<file path="config.mk">
export PLATFORM = asap7
export DESIGN_NAME = mem_arbiter
export DESIGN_NICKNAME = d
export VERILOG_FILES = /design/src/rtl/mem_arbiter.sv
export SDC_FILE = /design/constraint.sdc
export NUM_CORES = 1
export LEC_CHECK = 0
export BUFFER_PORTS_ARGS = -buffer_cell BUFx2_ASAP7_75t_R
export CAP_MARGIN = 20
export CORE_AREA = 2.5 2.5 28.6 28.8
export CORNER = WC
export CTS_BUF_LIST = BUFx8_ASAP7_75t_R
export DETAILED_ROUTE_END_ITERATION = 8
export DIE_AREA = 0 0 31.1 31.3
export HOLD_SLACK_MARGIN = 10.0
export PLACE_DENSITY_LB_ADDON = 0.12
export SLEW_MARGIN = 0
export SYNTH_ARGS = -nofsm -noshare
export SYNTH_HDL_FRONTEND = slang
export SYNTH_SLANG_ARGS = --single-unit
</file>
<file path="constraint.sdc">
# times in ps, capacitances in fF
create_clock -name clk -period 940 [get_ports clk]
set_input_delay 47 -clock clk [delete_from_list [all_inputs] [get_ports clk]]
set_output_delay 47 -clock clk [all_outputs]
set_load 2 [all_outputs]
</file>
<file path="src/rtl/mem_arbiter.sv">
// mem_arbiter: shares one main-memory port between the icache and the dcache.
// Round-robin grant, held until the address (and write data) are handed off.
// Outstanding read owners are kept in an in-order FIFO so each memory
// response can be steered back to the cache that issued the read.
module mem_arbiter #(
    parameter int ADDR_W          = 28,
    parameter int DATA_W          = 128,
    parameter int MAX_OUTSTANDING = 4
) (
    input  logic                clk,
    input  logic                reset,

    input  logic                ic_req_valid,
    output logic                ic_req_ready,
    input  logic [ADDR_W-1:0]   ic_req_addr,
    input  logic                ic_req_rw,
    input  logic                ic_req_data_valid,
    output logic                ic_req_data_ready,
    input  logic [DATA_W-1:0]   ic_req_data_bits,
    input  logic [DATA_W/8-1:0] ic_req_data_mask,
    output logic                ic_resp_valid,
    output logic [DATA_W-1:0]   ic_resp_data,

    input  logic                dc_req_valid,
    output logic                dc_req_ready,
    input  logic [ADDR_W-1:0]   dc_req_addr,
    input  logic                dc_req_rw,
    input  logic                dc_req_data_valid,
    output logic                dc_req_data_ready,
    input  logic [DATA_W-1:0]   dc_req_data_bits,
    input  logic [DATA_W/8-1:0] dc_req_data_mask,
    output logic                dc_resp_valid,
    output logic [DATA_W-1:0]   dc_resp_data,

    output logic                mem_req_valid,
    input  logic                mem_req_ready,
    output logic [ADDR_W-1:0]   mem_req_addr,
    output logic                mem_req_rw,
    output logic                mem_req_data_valid,
    input  logic                mem_req_data_ready,
    output logic [DATA_W-1:0]   mem_req_data_bits,
    output logic [DATA_W/8-1:0] mem_req_data_mask,
    input  logic                mem_resp_valid,
    input  logic [DATA_W-1:0]   mem_resp_data,

    output logic                err_orphan_resp
);
    localparam int PTR_W = $clog2(MAX_OUTSTANDING);
    localparam logic OWNER_IC = 1'b0;
    localparam logic OWNER_DC = 1'b1;

    typedef enum logic {IDLE, XFER} state_t;

    state_t           state_reg;
    logic             owner_reg;
    logic             rr_last_reg;
    logic             addr_done_reg;
    logic             data_done_reg;
    logic             err_orphan_reg;

    // Owner-id FIFO: tiny, so read asynchronously for zero-cycle steering.
    logic             fifo_mem [MAX_OUTSTANDING];
    logic [PTR_W-1:0] head_reg;
    logic [PTR_W-1:0] tail_reg;
    logic [PTR_W:0]   count_reg;

    logic               in_xfer;
    logic               own_valid;
    logic               own_rw;
    logic               own_dvalid;
    logic               fifo_full;
    logic               fifo_empty;
    logic               addr_hs;
    logic               data_hs;
    logic               push;
    logic               pop;
    logic               head_owner;
    logic               xfer_done;

    assign in_xfer    = (state_reg == XFER);
    assign own_valid  = owner_reg ? dc_req_valid      : ic_req_valid;
    assign own_rw     = owner_reg ? dc_req_rw         : ic_req_rw;
    assign own_dvalid = owner_reg ? dc_req_data_valid : ic_req_data_valid;

    assign fifo_full  = (count_reg == (PTR_W+1)'(MAX_OUTSTANDING));
    assign fifo_empty = (count_reg == '0);

    // Once a channel has handed off it is masked so memory never sees a repeat.
    assign mem_req_valid      = in_xfer & own_valid & ~addr_done_reg & ~(~own_rw & fifo_full);
    assign mem_req_data_valid = in_xfer & own_rw & own_dvalid & ~data_done_reg;
    assign mem_req_addr       = owner_reg ? dc_req_addr      : ic_req_addr;
    assign mem_req_rw         = own_rw;
    assign mem_req_data_bits  = owner_reg ? dc_req_data_bits : ic_req_data_bits;
    assign mem_req_data_mask  = owner_reg ? dc_req_data_mask : ic_req_data_mask;

    assign addr_hs = mem_req_valid & mem_req_ready;
    assign data_hs = mem_req_data_valid & mem_req_data_ready;

    assign ic_req_ready      = addr_hs & (owner_reg == OWNER_IC);
    assign dc_req_ready      = addr_hs & (owner_reg == OWNER_DC);
    assign ic_req_data_ready = data_hs & (owner_reg == OWNER_IC);
    assign dc_req_data_ready = data_hs & (owner_reg == OWNER_DC);

    assign push       = addr_hs & ~own_rw;
    assign pop        = mem_resp_valid & ~fifo_empty;
    assign head_owner = fifo_mem[head_reg];

    assign ic_resp_valid   = pop & (head_owner == OWNER_IC);
    assign dc_resp_valid   = pop & (head_owner == OWNER_DC);
    assign ic_resp_data    = mem_resp_data;
    assign dc_resp_data    = mem_resp_data;
    assign err_orphan_resp = err_orphan_reg;

    // A read is finished at its address handshake; a write needs both halves.
    assign xfer_done = in_xfer & (own_rw ? ((addr_done_reg | addr_hs) & (data_done_reg | data_hs))
                                         : addr_hs);

    // Arbitration FSM: grant in IDLE, hold the grant through the hand-off.
    always_ff @(posedge clk) begin
        if (reset) begin
            state_reg     <= IDLE;
            owner_reg     <= OWNER_IC;
            rr_last_reg   <= OWNER_IC;
            addr_done_reg <= 1'b0;
            data_done_reg <= 1'b0;
        end else begin
            case (state_reg)
                IDLE: begin
                    if (ic_req_valid && dc_req_valid) begin
                        owner_reg <= ~rr_last_reg;
                        state_reg <= XFER;
                    end else if (ic_req_valid) begin
                        owner_reg <= OWNER_IC;
                        state_reg <= XFER;
                    end else if (dc_req_valid) begin
                        owner_reg <= OWNER_DC;
                        state_reg <= XFER;
                    end
                end
                XFER: begin
                    if (xfer_done) begin
                        state_reg     <= IDLE;
                        addr_done_reg <= 1'b0;
                        data_done_reg <= 1'b0;
                        rr_last_reg   <= owner_reg;
                    end else begin
                        if (addr_hs) addr_done_reg <= 1'b1;
                        if (data_hs) data_done_reg <= 1'b1;
                    end
                end
                default: state_reg <= IDLE;
            endcase
        end
    end

    // Owner FIFO pointers and occupancy; push+pop together keeps the count.
    always_ff @(posedge clk) begin
        if (reset) begin
            head_reg  <= '0;
            tail_reg  <= '0;
            count_reg <= '0;
        end else begin
            if (push) tail_reg <= tail_reg + 1'b1;
            if (pop)  head_reg <= head_reg + 1'b1;
            if (push && !pop)      count_reg <= count_reg + 1'b1;
            else if (!push && pop) count_reg <= count_reg - 1'b1;
        end
    end

    // Owner FIFO storage, one write-enabled entry per slot.
    generate
        for (genvar gi = 0; gi < MAX_OUTSTANDING; gi++) begin : g_fifo_entry
            // Capture the reading owner when the tail points at this slot.
            always_ff @(posedge clk) begin
                if (push && (tail_reg == PTR_W'(gi))) fifo_mem[gi] <= owner_reg;
            end
        end
    endgenerate

    // Sticky flag for a response that has no read waiting for it.
    always_ff @(posedge clk) begin
        if (reset)                              err_orphan_reg <= 1'b0;
        else if (mem_resp_valid && fifo_empty)  err_orphan_reg <= 1'b1;
    end
endmodule

</file>
**After elaboration in Yosys (flattened, before gate mapping)**

Memory sizes are Yosys's and may differ from the RTL's. A register that Yosys moved wholly into a read port is not among the register bits.
Cells that the tools add are included.

- Flip-flop bits (word level): 13
- RAM bits: 4
- Logic and storage cells: 111
- Memories: 1

Memories:

| name | words | bits a word | read ports | clocked after Yosys merged registers in | wr ports | line | text |
|---|---|---|---|---|---|---|---|
| fifo_mem | 4 | 1 | 1 | 1 | 1 | 62 | `logic fifo_mem [MAX_OUTSTANDING];` |

- Add/subtract/negate cells: 4
- Eq/ne operators: 4
- Multiplexer cells: 40
- Bitwise gates (word level): 30
- Reduce and logical (&&, ||, !) cells: 23

Operators by type and width:

| operator | number |
|---|---|
| two-way mux 128 bit | 1 |
| two-way mux 1 bit | 29 |
| two-way mux 28 bit | 1 |
| AND 1 bit | 19 |
| two-way mux 16 bit | 1 |
| two-way mux 2 bit | 5 |
| NOT 1 bit | 9 |
| logical AND 1 bit | 8 |
| AND reduction 2 bit | 4 |
| two-way mux 3 bit | 2 |
| nonzero test 2 bit | 3 |
| adder 2 x 1 -> 2 bit (second input constant) | 2 |
| equality test 2 bit (second input constant) | 2 |
| adder 3 x 1 -> 3 bit (second input constant) | 1 |
| equality test 3 bit (second input constant) | 1 |
| logical NOT 3 bit | 1 |
| nonzero test 3 bit | 1 |
| OR reduction 1 bit | 3 |
| subtractor 3 x 1 -> 3 bit (second input constant) | 1 |
| equality test 2 x 1 -> 1 bit (second input constant) | 1 |
| logical NOT 1 bit | 2 |
| logical NOT 2 bit | 1 |
| OR 1 bit | 2 |
| one-hot mux 1 bit (2 select lines) | 1 |

**Depth between registers and ports, before layout**

Gate-level depths: netlist (run 1).

- Depth after elaboration: 14
- Gate-level depth with buffers: 8

**Worst setup path after synthesis (run 1)**

Ideal clock, no wire load.

- Path type: reg-to-reg
- From: reg owner_reg
- To: reg data_done_reg
- Setup time: 27.6 ps
- Arrival: 371.1 ps
- Path slack: 541.4 ps
- Stages on the path, launching flop included: 9
- Path buffers: 3
- Clock period less this slack: 398.6 ps
- Path through: DFFHQNx1 > BUFx6f > AND2x4 > AOI21x1 > AO211x2 > BUFx3 > AO21x1 > OA211x2 > BUFx2

- Cells in the longest elaborated chain, start to end: 12
- Elaborated cells between the ends (all ways): 22

Ends and longest elaborated chain:

| item | line | text |
|---|---|---|
| start, declared | 55 | `logic owner_reg;` |
| start signal, assigned | 130 | `owner_reg <= ~rr_last_reg;` |
| two-way mux 1 bit | 82 | `assign own_rw = owner_reg ? dc_req_rw : ic_req_rw;` |
| NOT 1 bit | 89 | `assign mem_req_valid = in_xfer & own_valid & ~addr_done_reg & ~(~own_rw & fifo_full);` |
| AND 1 bit | 89 |  |
| NOT 1 bit | 89 |  |
| AND 1 bit | 89 |  |
| AND 1 bit | 96 | `assign addr_hs = mem_req_valid & mem_req_ready;` |
| OR 1 bit | 115 | `assign xfer_done = in_xfer & (own_rw ? ((addr_done_reg \| addr_hs) & (data_done_reg \| data_hs))` |
| AND 1 bit | 115 |  |
| two-way mux 1 bit | 115 |  |
| AND 1 bit | 115 |  |
| nonzero test 2 bit (no source line) | n/a |  |
| AND reduction 2 bit (no source line) | n/a |  |
| end signal, assigned | 125 | `data_done_reg <= 1'b0;` |
| end signal, assigned | 144 | `data_done_reg <= 1'b0;` |
| end signal, assigned | 148 | `if (data_hs) data_done_reg <= 1'b1;` |
| end, declared | 58 | `logic data_done_reg;` |

Several ways; a longest one is shown, not always the timed one.
A chain may end at the register's enable or synchronous reset.

**Final worst setup path (run 1)**

- From: reg owner_reg
- To: out mem_req_data_bits[78]

- Cells in the longest elaborated chain, start to end: 1

Ends and longest elaborated chain:

| item | line | text |
|---|---|---|
| two-way mux 128 bit | 93 | `assign mem_req_data_bits = owner_reg ? dc_req_data_bits : ic_req_data_bits;` |
| end, declared | 41 | `output logic [DATA_W-1:0] mem_req_data_bits,` |

Every way passes these cells.

==> results.toml, run 1 <==
[run_status]
status = "finished clean"

[die]
die_w_um = 31.1
io_pins = 921
design.core.area_um2 = 675
die_area_um2 = 973
rows = 96
start_util_pct = 10.1
die_h_um = 31.3

[global_routing]
track_usage_pct = 5.78
grt_pass1_vias = 7186
grt_max_degree = 66
grt_first_pass_wirelength_mm = 6.35
gr-total-overflow = 0

[finish]
ff_latch_area_um2 = 5.57
multi_input_area_um2 = 39.9
instances_no_fill = 1261
fillers = 2948
antenna_cells = 0
area.growth.synth_to_final_pct = 37.0
drive_gt1_share_pct = 73.3
fin_nets = 1504

[power_and_ir_drop]
p_int_w = 0.0000964
p_clk_share_pct = 9.8
leakagePower_nw = 1090
irDropWorstVdd_mv = 0.525
p_sw_share_pct = 38.1
net-switching-power_w = 0.0000601
power_density_mw_per_mm2 = 1680
power_frac_seq_pct = 17.6
comb_power_share_pct = 72.6

[critical_path]
cpMaxStageDelayCell = "DFFHQNx3"
arrival_ps = 624
cp-end-kind = "primary output"
slowest_delay_ps = 159
cp_top_family = "buffers and inverters"
r2r_slack_ps = 428
r2r-start = "owner_reg$_SDFFE_PP0P_"
worstPathRequired_ps = 893
reg2reg_depth = 6
crit_top_cell = "BUFx2"
critPathBufInv = 3
path_class = "register to primary output"
critPathLaunchType = "register"
reg2reg_to = "count_reg[2]$_SDFFE_PP0P_"
worstPathCellList = "BUFx5, BUFx2, AND2x2, AO21x1, BUFx2"
path_max_fanout = 63

[logic_synthesis]
ys_top_cells_by_area = "BUFx2 32%, AND2x2 23%, AO21x1 23%"
synth_top_cells_by_count = "299 x BUFx2, 181 x AND2x2, 180 x AO21x1, 19 x DFFHQNx1, 17 x INVx1"
syn-num-nets = 1259
synthArstFlopShare_pct = 0
synth.yosys.seq_area_share_pct = 8.10
yosys_warnings = 1
yosysUniqueCellTypes = 28
synth_cells = 776
synthFlopType = "DFFHQNx1"
synth_most_common_cell = "BUFx2"
synth_top_area_share_pct = 31.9
synth_area_um2 = 68.4
synth-seq-cells = 19
synth.avg_cell_area_um2 = 0.0881
synth_top_area_cell = "BUFx2"

[run]
max_cap_violations = 0

[placed_design]
routabilityCongestion = 0.549
place_ws_ps = 350
numPlacedInstances = 1257
portBuffers = 536
dpl.hpwl_mm = 4.63

[cts]
cts.path.max_buffers = 2
cts_resized = 0
holdBufCountCts = 0
h-tree-depth = 1
cts_root_buf = "BUFx8"
numCtsBuffers = 3
cts_setup_buffers = 0
clock-sinks = 19
cts.clk_slew.worst_paths_ps = 23
tritoncts = "done"
worstSkewPairLatency_ps = 64

[route]
finalWirelength_mm = 5.14
routed-wl-m4_mm = 1.38
drc = 0
wl_per_cell_um = 4.07
wl_m3_mm = 1.34
postRouteAntennaNets = 0
routed_via_density = 6.02
firstDrtPassIters = 3
first_iter_violations = 102
vias = 7593
m2Wirelength_mm = 1.41

[sta]
maxSlewHeadroom_pct = 19.3
slew_viol_final = 0
fin_skew_ps = 2.21
rsz0062_at_grt = "false"
finalCritPeriodShare_pct = 71.4
hold_viol_final = 0
setup_viol = 0
whs_ps = 15.4
fmax_ghz = 1.49
setup_ws_ps = 269
setup_tns_ps = 0
tightest_slew_ps = 258
fin_crit_ps = 671

[hold_path]
min_to = "addr_done_reg$_SDFFE_PP0P_"
hold_path_depth = 2
hp-class = "input port to register"
hold_path.startpoint = "reset"
[power groups by stage]
| stage | Clock [W] | Sequential [W] | Combinational [W] |
|---|---|---|---|
| after floorplan | 0 | 0.0000273 | 0.0000900 |
| after global placement | 0 | 0.0000286 | 0.000118 |
| after detailed placement | 0 | 0.0000285 | 0.000117 |
| after CTS | 0.0000160 | 0.0000279 | 0.000117 |
| after global routing | 0.0000165 | 0.0000281 | 0.000122 |
| final | 0.0000154 | 0.0000278 | 0.000114 |
[worst max-delay path by stage]
stage / startpoint / end / slack (ps) / cells past startpoint
finish: owner_reg$_SDFFE_PP0P_ / mem_req_data_bits[78] / 269 / 5
global route: owner_reg$_SDFFE_PP0P_ / mem_req_data_bits[69] / 236 / 5
floorplan: owner_reg$_SDFFE_PP0P_ / data_done_reg$_SDFFE_PP0P_ / 541 / 8
global placement: owner_reg$_SDFFE_PP0P_ / mem_req_data_bits[87] / 352 / 5
CTS: owner_reg$_SDFFE_PP0P_ / mem_req_data_bits[78] / 277 / 5
detailed placement: owner_reg$_SDFFE_PP0P_ / mem_req_data_bits[78] / 350 / 5
[layout make-up]
cell class	instances	share of cell area [%]
Clock inverter	1	0.0623
Clock buffer	3	0.561
Tap cell	241	7.51
Timing Repair Buffer	541	42.3
Sequential cell	19	5.95
Inverter	19	1.04
Multi-Input combinational cell	437	42.6
[cell usage in the layout, fill, tap and decap left out, drive strengths merged]
| cell | count |
|---|---|
| AO211 | 1 |
| OR5 | 1 |
| AOI21 | 7 |
| AOI211 | 3 |
| OR3 | 8 |
| OAI21 | 2 |
| AND2 | 182 |
| OA221 | 1 |
| AND4 | 7 |
| NAND2 | 6 |
| OA21 | 5 |
| AO221 | 1 |
| AO21 | 180 |
| INV | 20 |
| OR2 | 2 |
| NOR2 | 9 |
| OR4 | 4 |
| AO32 | 1 |
| XNOR2 | 4 |
| BUF | 544 |
| OA211 | 5 |
| DFFHQN | 19 |
| AND3 | 8 |
[routing by layer]
layer	vias to the layer above	GRT usage, %
M7	-	0
M6	4	1.46
M5	185	5.14
M4	496	8.31
M3	702	6.94
M2	3449	8.69
M1	2757	-
[logic make-up after synthesis]
kind of cell / after synthesis / synth area share (%)
compound gates: 206 / 28.0
flops: 19 / 8.10
simple gates: 227 / 29.4
buf+inv: 320 / 33.5
xor+xnor: 4 / 0.938
[stage by stage]
stage	total power (W)	area (µm²)	util [%]
6_report	0.000158	93.6	13.9
5_1_grt	0.000166	93.6	13.9
4_1_cts	0.000161	93.6	13.9
3_5_place_dp	0.000145	93.0	13.8
3_3_place_gp	0.000146	93.0	13.8
2_1_floorplan	0.000117	68.4	-
Note: power is estimated with default switching activity, not from simulation.
==> run 2, diff against run 1 <==
--- a/config.mk
+++ b/config.mk
@@ -5,13 +5,14 @@
 export SDC_FILE = /design/constraint.sdc
 export NUM_CORES = 1
 export LEC_CHECK = 0
+export ABC_AREA = 1
 export BUFFER_PORTS_ARGS = -buffer_cell BUFx2_ASAP7_75t_R
 export CAP_MARGIN = 20
-export CORE_AREA = 2.5 2.5 28.6 28.8
+export CORE_AREA = 2.5 2.5 29.2 29.4
 export CORNER = WC
 export CTS_BUF_LIST = BUFx8_ASAP7_75t_R
 export DETAILED_ROUTE_END_ITERATION = 8
-export DIE_AREA = 0 0 31.1 31.3
+export DIE_AREA = 0 0 31.7 31.9
 export HOLD_SLACK_MARGIN = 10.0
 export PLACE_DENSITY_LB_ADDON = 0.12
 export SLEW_MARGIN = 0
==> constraint.sdc (replaced) <==
# times in ps, capacitances in fF
create_clock -name clk -period 565 [get_ports clk]
set_input_delay 28.25 -clock clk [delete_from_list [all_inputs] [get_ports clk]]
set_output_delay 28.25 -clock clk [all_outputs]
set_load 2 [all_outputs]
==> run 2 against run 1 <==
Net effect:
- register-to-register slack got worse by 320 ps
- die area rose by 3.9%
- combinational power rose by 83%
- via count fell by 1.9%
- worst setup slack worse by 230 ps
- first-iteration DRC count decreased by 5.9%
- clock power grew 68%
- largest cell class is now non-clock buffers
==> results.toml, run 2 <==
[sta]
slew_viol_final = 0
finalCritPeriodShare_pct = 93.2
fin_skew_ps = 2.25
maxSlewHeadroom_pct = 22.9
fin_crit_ps = 526
hold_viol_final = 0
fmax_ghz = 1.90
setup_ws_ps = 38.6
tightest_slew_ps = 247
setup_viol = 0
setup_tns_ps = 0
rsz0062_at_grt = "false"

[finish]
drive_gt1_share_pct = 73.1
antenna_cells = 0
ff_latch_area_um2 = 5.57
multi_input_area_um2 = 39.7
fin_nets = 1513
instances_no_fill = 1275
most-common-layout-cells = "540 x BUFx2, 180 x AND2x2, 176 x AO21x1"
fin_area_um2 = 94.2
area.growth.synth_to_final_pct = 38.7
fillers = 3075
final_common_cell = "BUFx2"

[global_routing]
grt_pass1_vias = 7042
grt_max_degree = 90
gr-total-overflow = 0
grt_first_pass_wirelength_mm = 6.25
track_usage_pct = 5.50

[placed_design]
numPlacedInstances = 1270
dpl.hpwl_mm = 4.61
place_ws_ps = 102
routabilityCongestion = 0.537
postPlaceCellArea_um2 = 93.5
portBuffers = 536

[route]
highest-signal-layer = "M7"
m2Wirelength_mm = 1.41
vias = 7450
wl_m3_mm = 1.44
first_iter_violations = 96
routed_via_density = 5.84
finalWirelength_mm = 5.10
firstDrtPassIters = 5
postRouteAntennaNets = 0
drc = 0
routed-wl-m4_mm = 1.27
wl_per_cell_um = 4.00

[die]
die_h_um = 31.9
design.core.area_um2 = 704
die_area_mm2 = 0.00101
io_pins = 921
rows = 98
die_w_um = 31.7
start_util_pct = 9.64

[logic_synthesis]
synth.yosys.seq_area_share_pct = 8.16
synth_top_area_cell = "BUFx2"
synth_top_area_share_pct = 31.7
synth.avg_cell_area_um2 = 0.0875
synth-seq-cells = 19
yosys_warnings = 1
yosysUniqueCellTypes = 24
synth_top_cells_by_count = "295 x BUFx2, 180 x AND2x2, 176 x AO21x1, 22 x INVx1, 22 x NAND2x1"
synth_cells = 776
ys_top_cells_by_area = "BUFx2 32%, AND2x2 23%, AO21x1 23%"
synth_area_um2 = 67.9
syn-num-nets = 1259
synthFlopType = "DFFHQNx1"
synth_most_common_cell = "BUFx2"
synthArstFlopShare_pct = 0

[cts]
cts.clk_slew.worst_paths_ps = 23
cts_resized = 0
h-tree-depth = 1
numCtsBuffers = 3
cts.path.max_buffers = 2
tritoncts = "done"
clock-sinks = 19
cts_root_buf = "BUFx8"
worstSkewPairLatency_ps = 64

[hold_path]
hp-class = "input port to register"
hold_path_depth = 3

[critical_path]
path_class = "register to primary output"
worstPathRequired_ps = 537
reg2reg_depth = 7
arrival_ps = 498
path_max_fanout = 26
cp-end-kind = "primary output"
r2r_slack_ps = 109
critPathLaunchType = "register"

[power_and_ir_drop]
irDropWorstVdd_mv = 0.988
leakagePower_nw = 1100
power_density_mw_per_mm2 = 3030
total_power_w = 0.000285

[run]
max_cap_violations = 0

[run_status]
status = "finished clean"
[run 2: changes by cell type after synthesis, sizes merged, moves of 2 or more]
cell   delta
OAI21     +5
OR3       -4
OR4       -4
BUF       -5
OA211     -5
XNOR2     -4
AND2      +2
AND4      -6
AO21      -4
NAND2    +19
INV       +4
NOR2      +4
[run 2: final cells by class]
cell class	count	share of cell area, %
multi-input combinational	438	42.2
clock buffer	3	0.557
clock inverter	1	0.0619
tap	246	7.62
sequential	19	5.91
timing repair buffer	545	42.5
inverter	23	1.16
[run 2: power by group]
part           internal [W]  total (W)  switching (W)
registers         0.0000441  0.0000501     0.00000594
clock network     0.0000145  0.0000258      0.0000113
logic              0.000112   0.000209      0.0000969
total              0.000170   0.000285       0.000114
[run 2: final timing paths]
check / startpoint / end
worst max-delay path: owner_reg$_SDFFE_PP0P_ / mem_req_data_bits[45]
worst min-delay path: reset / count_reg[1]$_SDFFE_PP0P_
worst max register to register: owner_reg$_SDFFE_PP0P_ / fifo_mem[1]$_DFFE_PP_
worst min register to register: data_done_reg$_SDFFE_PP0P_ / data_done_reg$_SDFFE_PP0P_
[run 2: kinds of logic (layout without fill, tap and decap cells)]
| kind of cell | after synthesis | after routing | share of synthesized area (%) |
|---|---|---|---|
| buf+inv | 319 | 572 | 33.3 |
| simple gates | 239 | 239 | 31.7 |
| compound gates | 198 | 198 | 26.5 |
| flops | 19 | 19 | 8.16 |
| xor+xnor | 1 | 1 | 0.236 |
[run 2: critical path, cell delays in order (launching register included)]
cell and delay, ps:
DFFHQNx3 142, INVx4 29, BUFx6f 44, BUFx2 98
AO21x1 56, BUFx2 39
[run 2: metrics by stage]
stage,util (%),hold WS (ps)
floorplan,-,19.6
finish,13.4,11.6
CTS,13.4,12.9
global placement,13.3,56.6
global route,13.4,15.6
detailed placement,13.3,56.6
[run 2: timing repair]
item	4_1_cts	5_1_grt
setup buffers	0	0
endpoints found under the hold margin	3	0
hold buffers	1	0
[run 2: routing by layer]
layer  GRT usage (%)  vias up
M3              7.21      698
M5              4.72      189
M4              7.25      537
M2              8.35     3279
M7                 0        -
M6              1.30       14
M1                 -     2733
==> run 3, diff against run 2 <==
--- a/config.mk
+++ b/config.mk
@@ -5,14 +5,13 @@
 export SDC_FILE = /design/constraint.sdc
 export NUM_CORES = 1
 export LEC_CHECK = 0
-export ABC_AREA = 1
 export BUFFER_PORTS_ARGS = -buffer_cell BUFx2_ASAP7_75t_R
 export CAP_MARGIN = 20
-export CORE_AREA = 2.5 2.5 29.2 29.4
+export CORE_AREA = 2.5 2.5 29.3 29.5
 export CORNER = WC
 export CTS_BUF_LIST = BUFx8_ASAP7_75t_R
 export DETAILED_ROUTE_END_ITERATION = 8
-export DIE_AREA = 0 0 31.7 31.9
+export DIE_AREA = 0 0 31.8 32
 export HOLD_SLACK_MARGIN = 10.0
 export PLACE_DENSITY_LB_ADDON = 0.12
 export SLEW_MARGIN = 0
==> run 3 against run 2 <==
Net effect:
- sequential power decreased by 8.2%
- register-to-register slack got worse by 6 ps
- count of clock-buffer cells in the layout unchanged
- hold slack improved by 6.3 ps
- die area increased by 0.63%
- combinational power decreased by 9%
- worst setup slack about the same
- first-iteration DRC count increased by 16%
- total power decreased by 8.1%
- core utilization decreased by 0.19 points
- largest cell class unchanged
==> results.toml, run 3 (same netlist as run 1, synthesis figures left out) <==
[run_status]
status = "finished clean"

[cts]
tritoncts = "done"
numCtsBuffers = 3
cts.path.max_buffers = 2
cts_root_buf = "BUFx8"
h-tree-depth = 1
cts.clk_slew.worst_paths_ps = 25
clock-sinks = 19
worstSkewPairLatency_ps = 65

[route]
wl_m3_mm = 1.40
wl_per_cell_um = 3.86
drc = 0
routed_via_density = 5.92
m2Wirelength_mm = 1.33
first_iter_violations = 111
postRouteAntennaNets = 0
vias = 7526
firstDrtPassIters = 4
routed-wl-m4_mm = 1.33
finalWirelength_mm = 4.91

[finish]
final_common_cell = "BUFx2"
ff_latch_area_um2 = 5.57
fin_nets = 1508
fillers = 3107
most-common-layout-cells = "541 x BUFx2, 181 x AND2x2, 180 x AO21x1"
multi_input_area_um2 = 39.9
drive_gt1_share_pct = 73.4
antenna_cells = 0
area.growth.synth_to_final_pct = 37.7

[critical_path]
worstPathRequired_ps = 537
path_class = "register to primary output"
critPathLaunchType = "register"
path_max_fanout = 80
cp-end-kind = "primary output"
arrival_ps = 498

[placed_design]
dpl.hpwl_mm = 4.43
portBuffers = 536
routabilityCongestion = 0.547

[power_and_ir_drop]
leakagePower_nw = 1090
irDropWorstVdd_mv = 1.27
total_power_w = 0.000262
power_density_mw_per_mm2 = 2780

[run]
max_cap_violations = 0

[global_routing]
grt_max_degree = 88
gr-total-overflow = 0
grt_first_pass_wirelength_mm = 6.20
grt_pass1_vias = 7314
track_usage_pct = 5.33

[die]
design.core.area_um2 = 714
start_util_pct = 9.57
die_w_um = 31.8
io_pins = 921
rows = 99
die_area_mm2 = 0.00102
die_h_um = 32

[sta]
tightest_slew_ps = 279
fmax_ghz = 1.90
hold_viol_final = 0
maxSlewHeadroom_pct = 12.7
setup_tns_ps = 0
setup_viol = 0
slew_viol_final = 0
fin_crit_ps = 526
fin_skew_ps = 3.33
rsz0062_at_grt = "false"
finalCritPeriodShare_pct = 93.2

[hold_path]
hp-class = "input port to register"
-- run 3: changes by cell type in the layout (fill, tap and decap cells not counted), moves of 4 or more --
cell	delta
NAND2x1	-16
AND4x1	+7
OA211x2	+5
OAI21x1	-5
AO21x1	+4
INVx1	-4
OR3x1	+4
OR4x1	+4
XNOR2x2	+4
-- run 3: cell type report --
type                            instances  share of cell area [%]
Clock buffer                            3                   0.557
Inverter                               19                    1.04
Sequential cell                        19                    5.92
Clock inverter                          1                  0.0619
Multi-Input combinational cell        437                    42.4
Timing Repair Buffer                  545                    42.4
Tap cell                              248                    7.68
-- run 3: per-stage QoR --
| stage | hold slack [ps] | setup slack [ps] | instance area, µm² | util (%) | instances |
|---|---|---|---|---|---|
| 3_3_place_gp | 56.6 | 100 | 93.5 | 13.1 | 1267 |
| 6_report | 17.9 | 38.6 | 94.2 | 13.2 | 1272 |
| 4_1_cts | 21.0 | 36.5 | 94.2 | 13.2 | 1272 |
| 3_5_place_dp | 56.6 | 99.4 | 93.5 | 13.1 | 1267 |
| 5_1_grt | 22.2 | 14.1 | 94.2 | 13.2 | 1272 |
| 2_1_floorplan | 21.3 | 166 | 68.4 | - | 776 |
-- run 3: what timing repair did --
| item | CTS | global route |
|---|---|---|
| gates resized for setup | 0 | 0 |
| setup buffers | 0 | 0 |
| endpoints found under the hold margin | 3 | 0 |
| hold buffers | 1 | 0 |
-- run 3: final timing paths --
path / startpoint / end / slack (ps) / cells past startpoint
worst max register to register: owner_reg$_SDFFE_PP0P_ / count_reg[2]$_SDFFE_PP0P_ / 104 / 6
worst min register to register: fifo_mem[0]$_DFFE_PP_ / fifo_mem[0]$_DFFE_PP_ / 83 / 1
worst max-delay path: owner_reg$_SDFFE_PP0P_ / mem_req_data_bits[93] / 39 / 4
worst min-delay path: reset / addr_done_reg$_SDFFE_PP0P_ / 18 / 3
-- run 3: routing by layer --
metal / up-vias / global-route usage [%]
M7: - / 0
M6: 4 / 0.971
M5: 157 / 4.58
M4: 515 / 7.33
M3: 732 / 7.06
M2: 3353 / 7.94
M1: 2765 / -
-- run 3: power by group --
group | switching [W] | total [W] | internal (W)
Clock | 0.0000114 | 0.0000259 | 0.0000145
Sequential | 0.00000605 | 0.0000460 | 0.0000399
Combinational | 0.0000828 | 0.000190 | 0.000106
Total | 0.000100 | 0.000262 | 0.000161
-- run 3: worst max-delay path, stage by stage (launching register included) --
cell and delay (ps):
DFFHQNx3 149, BUFx6f 59, AND2x2 82, AO21x1 36, BUFx2 36
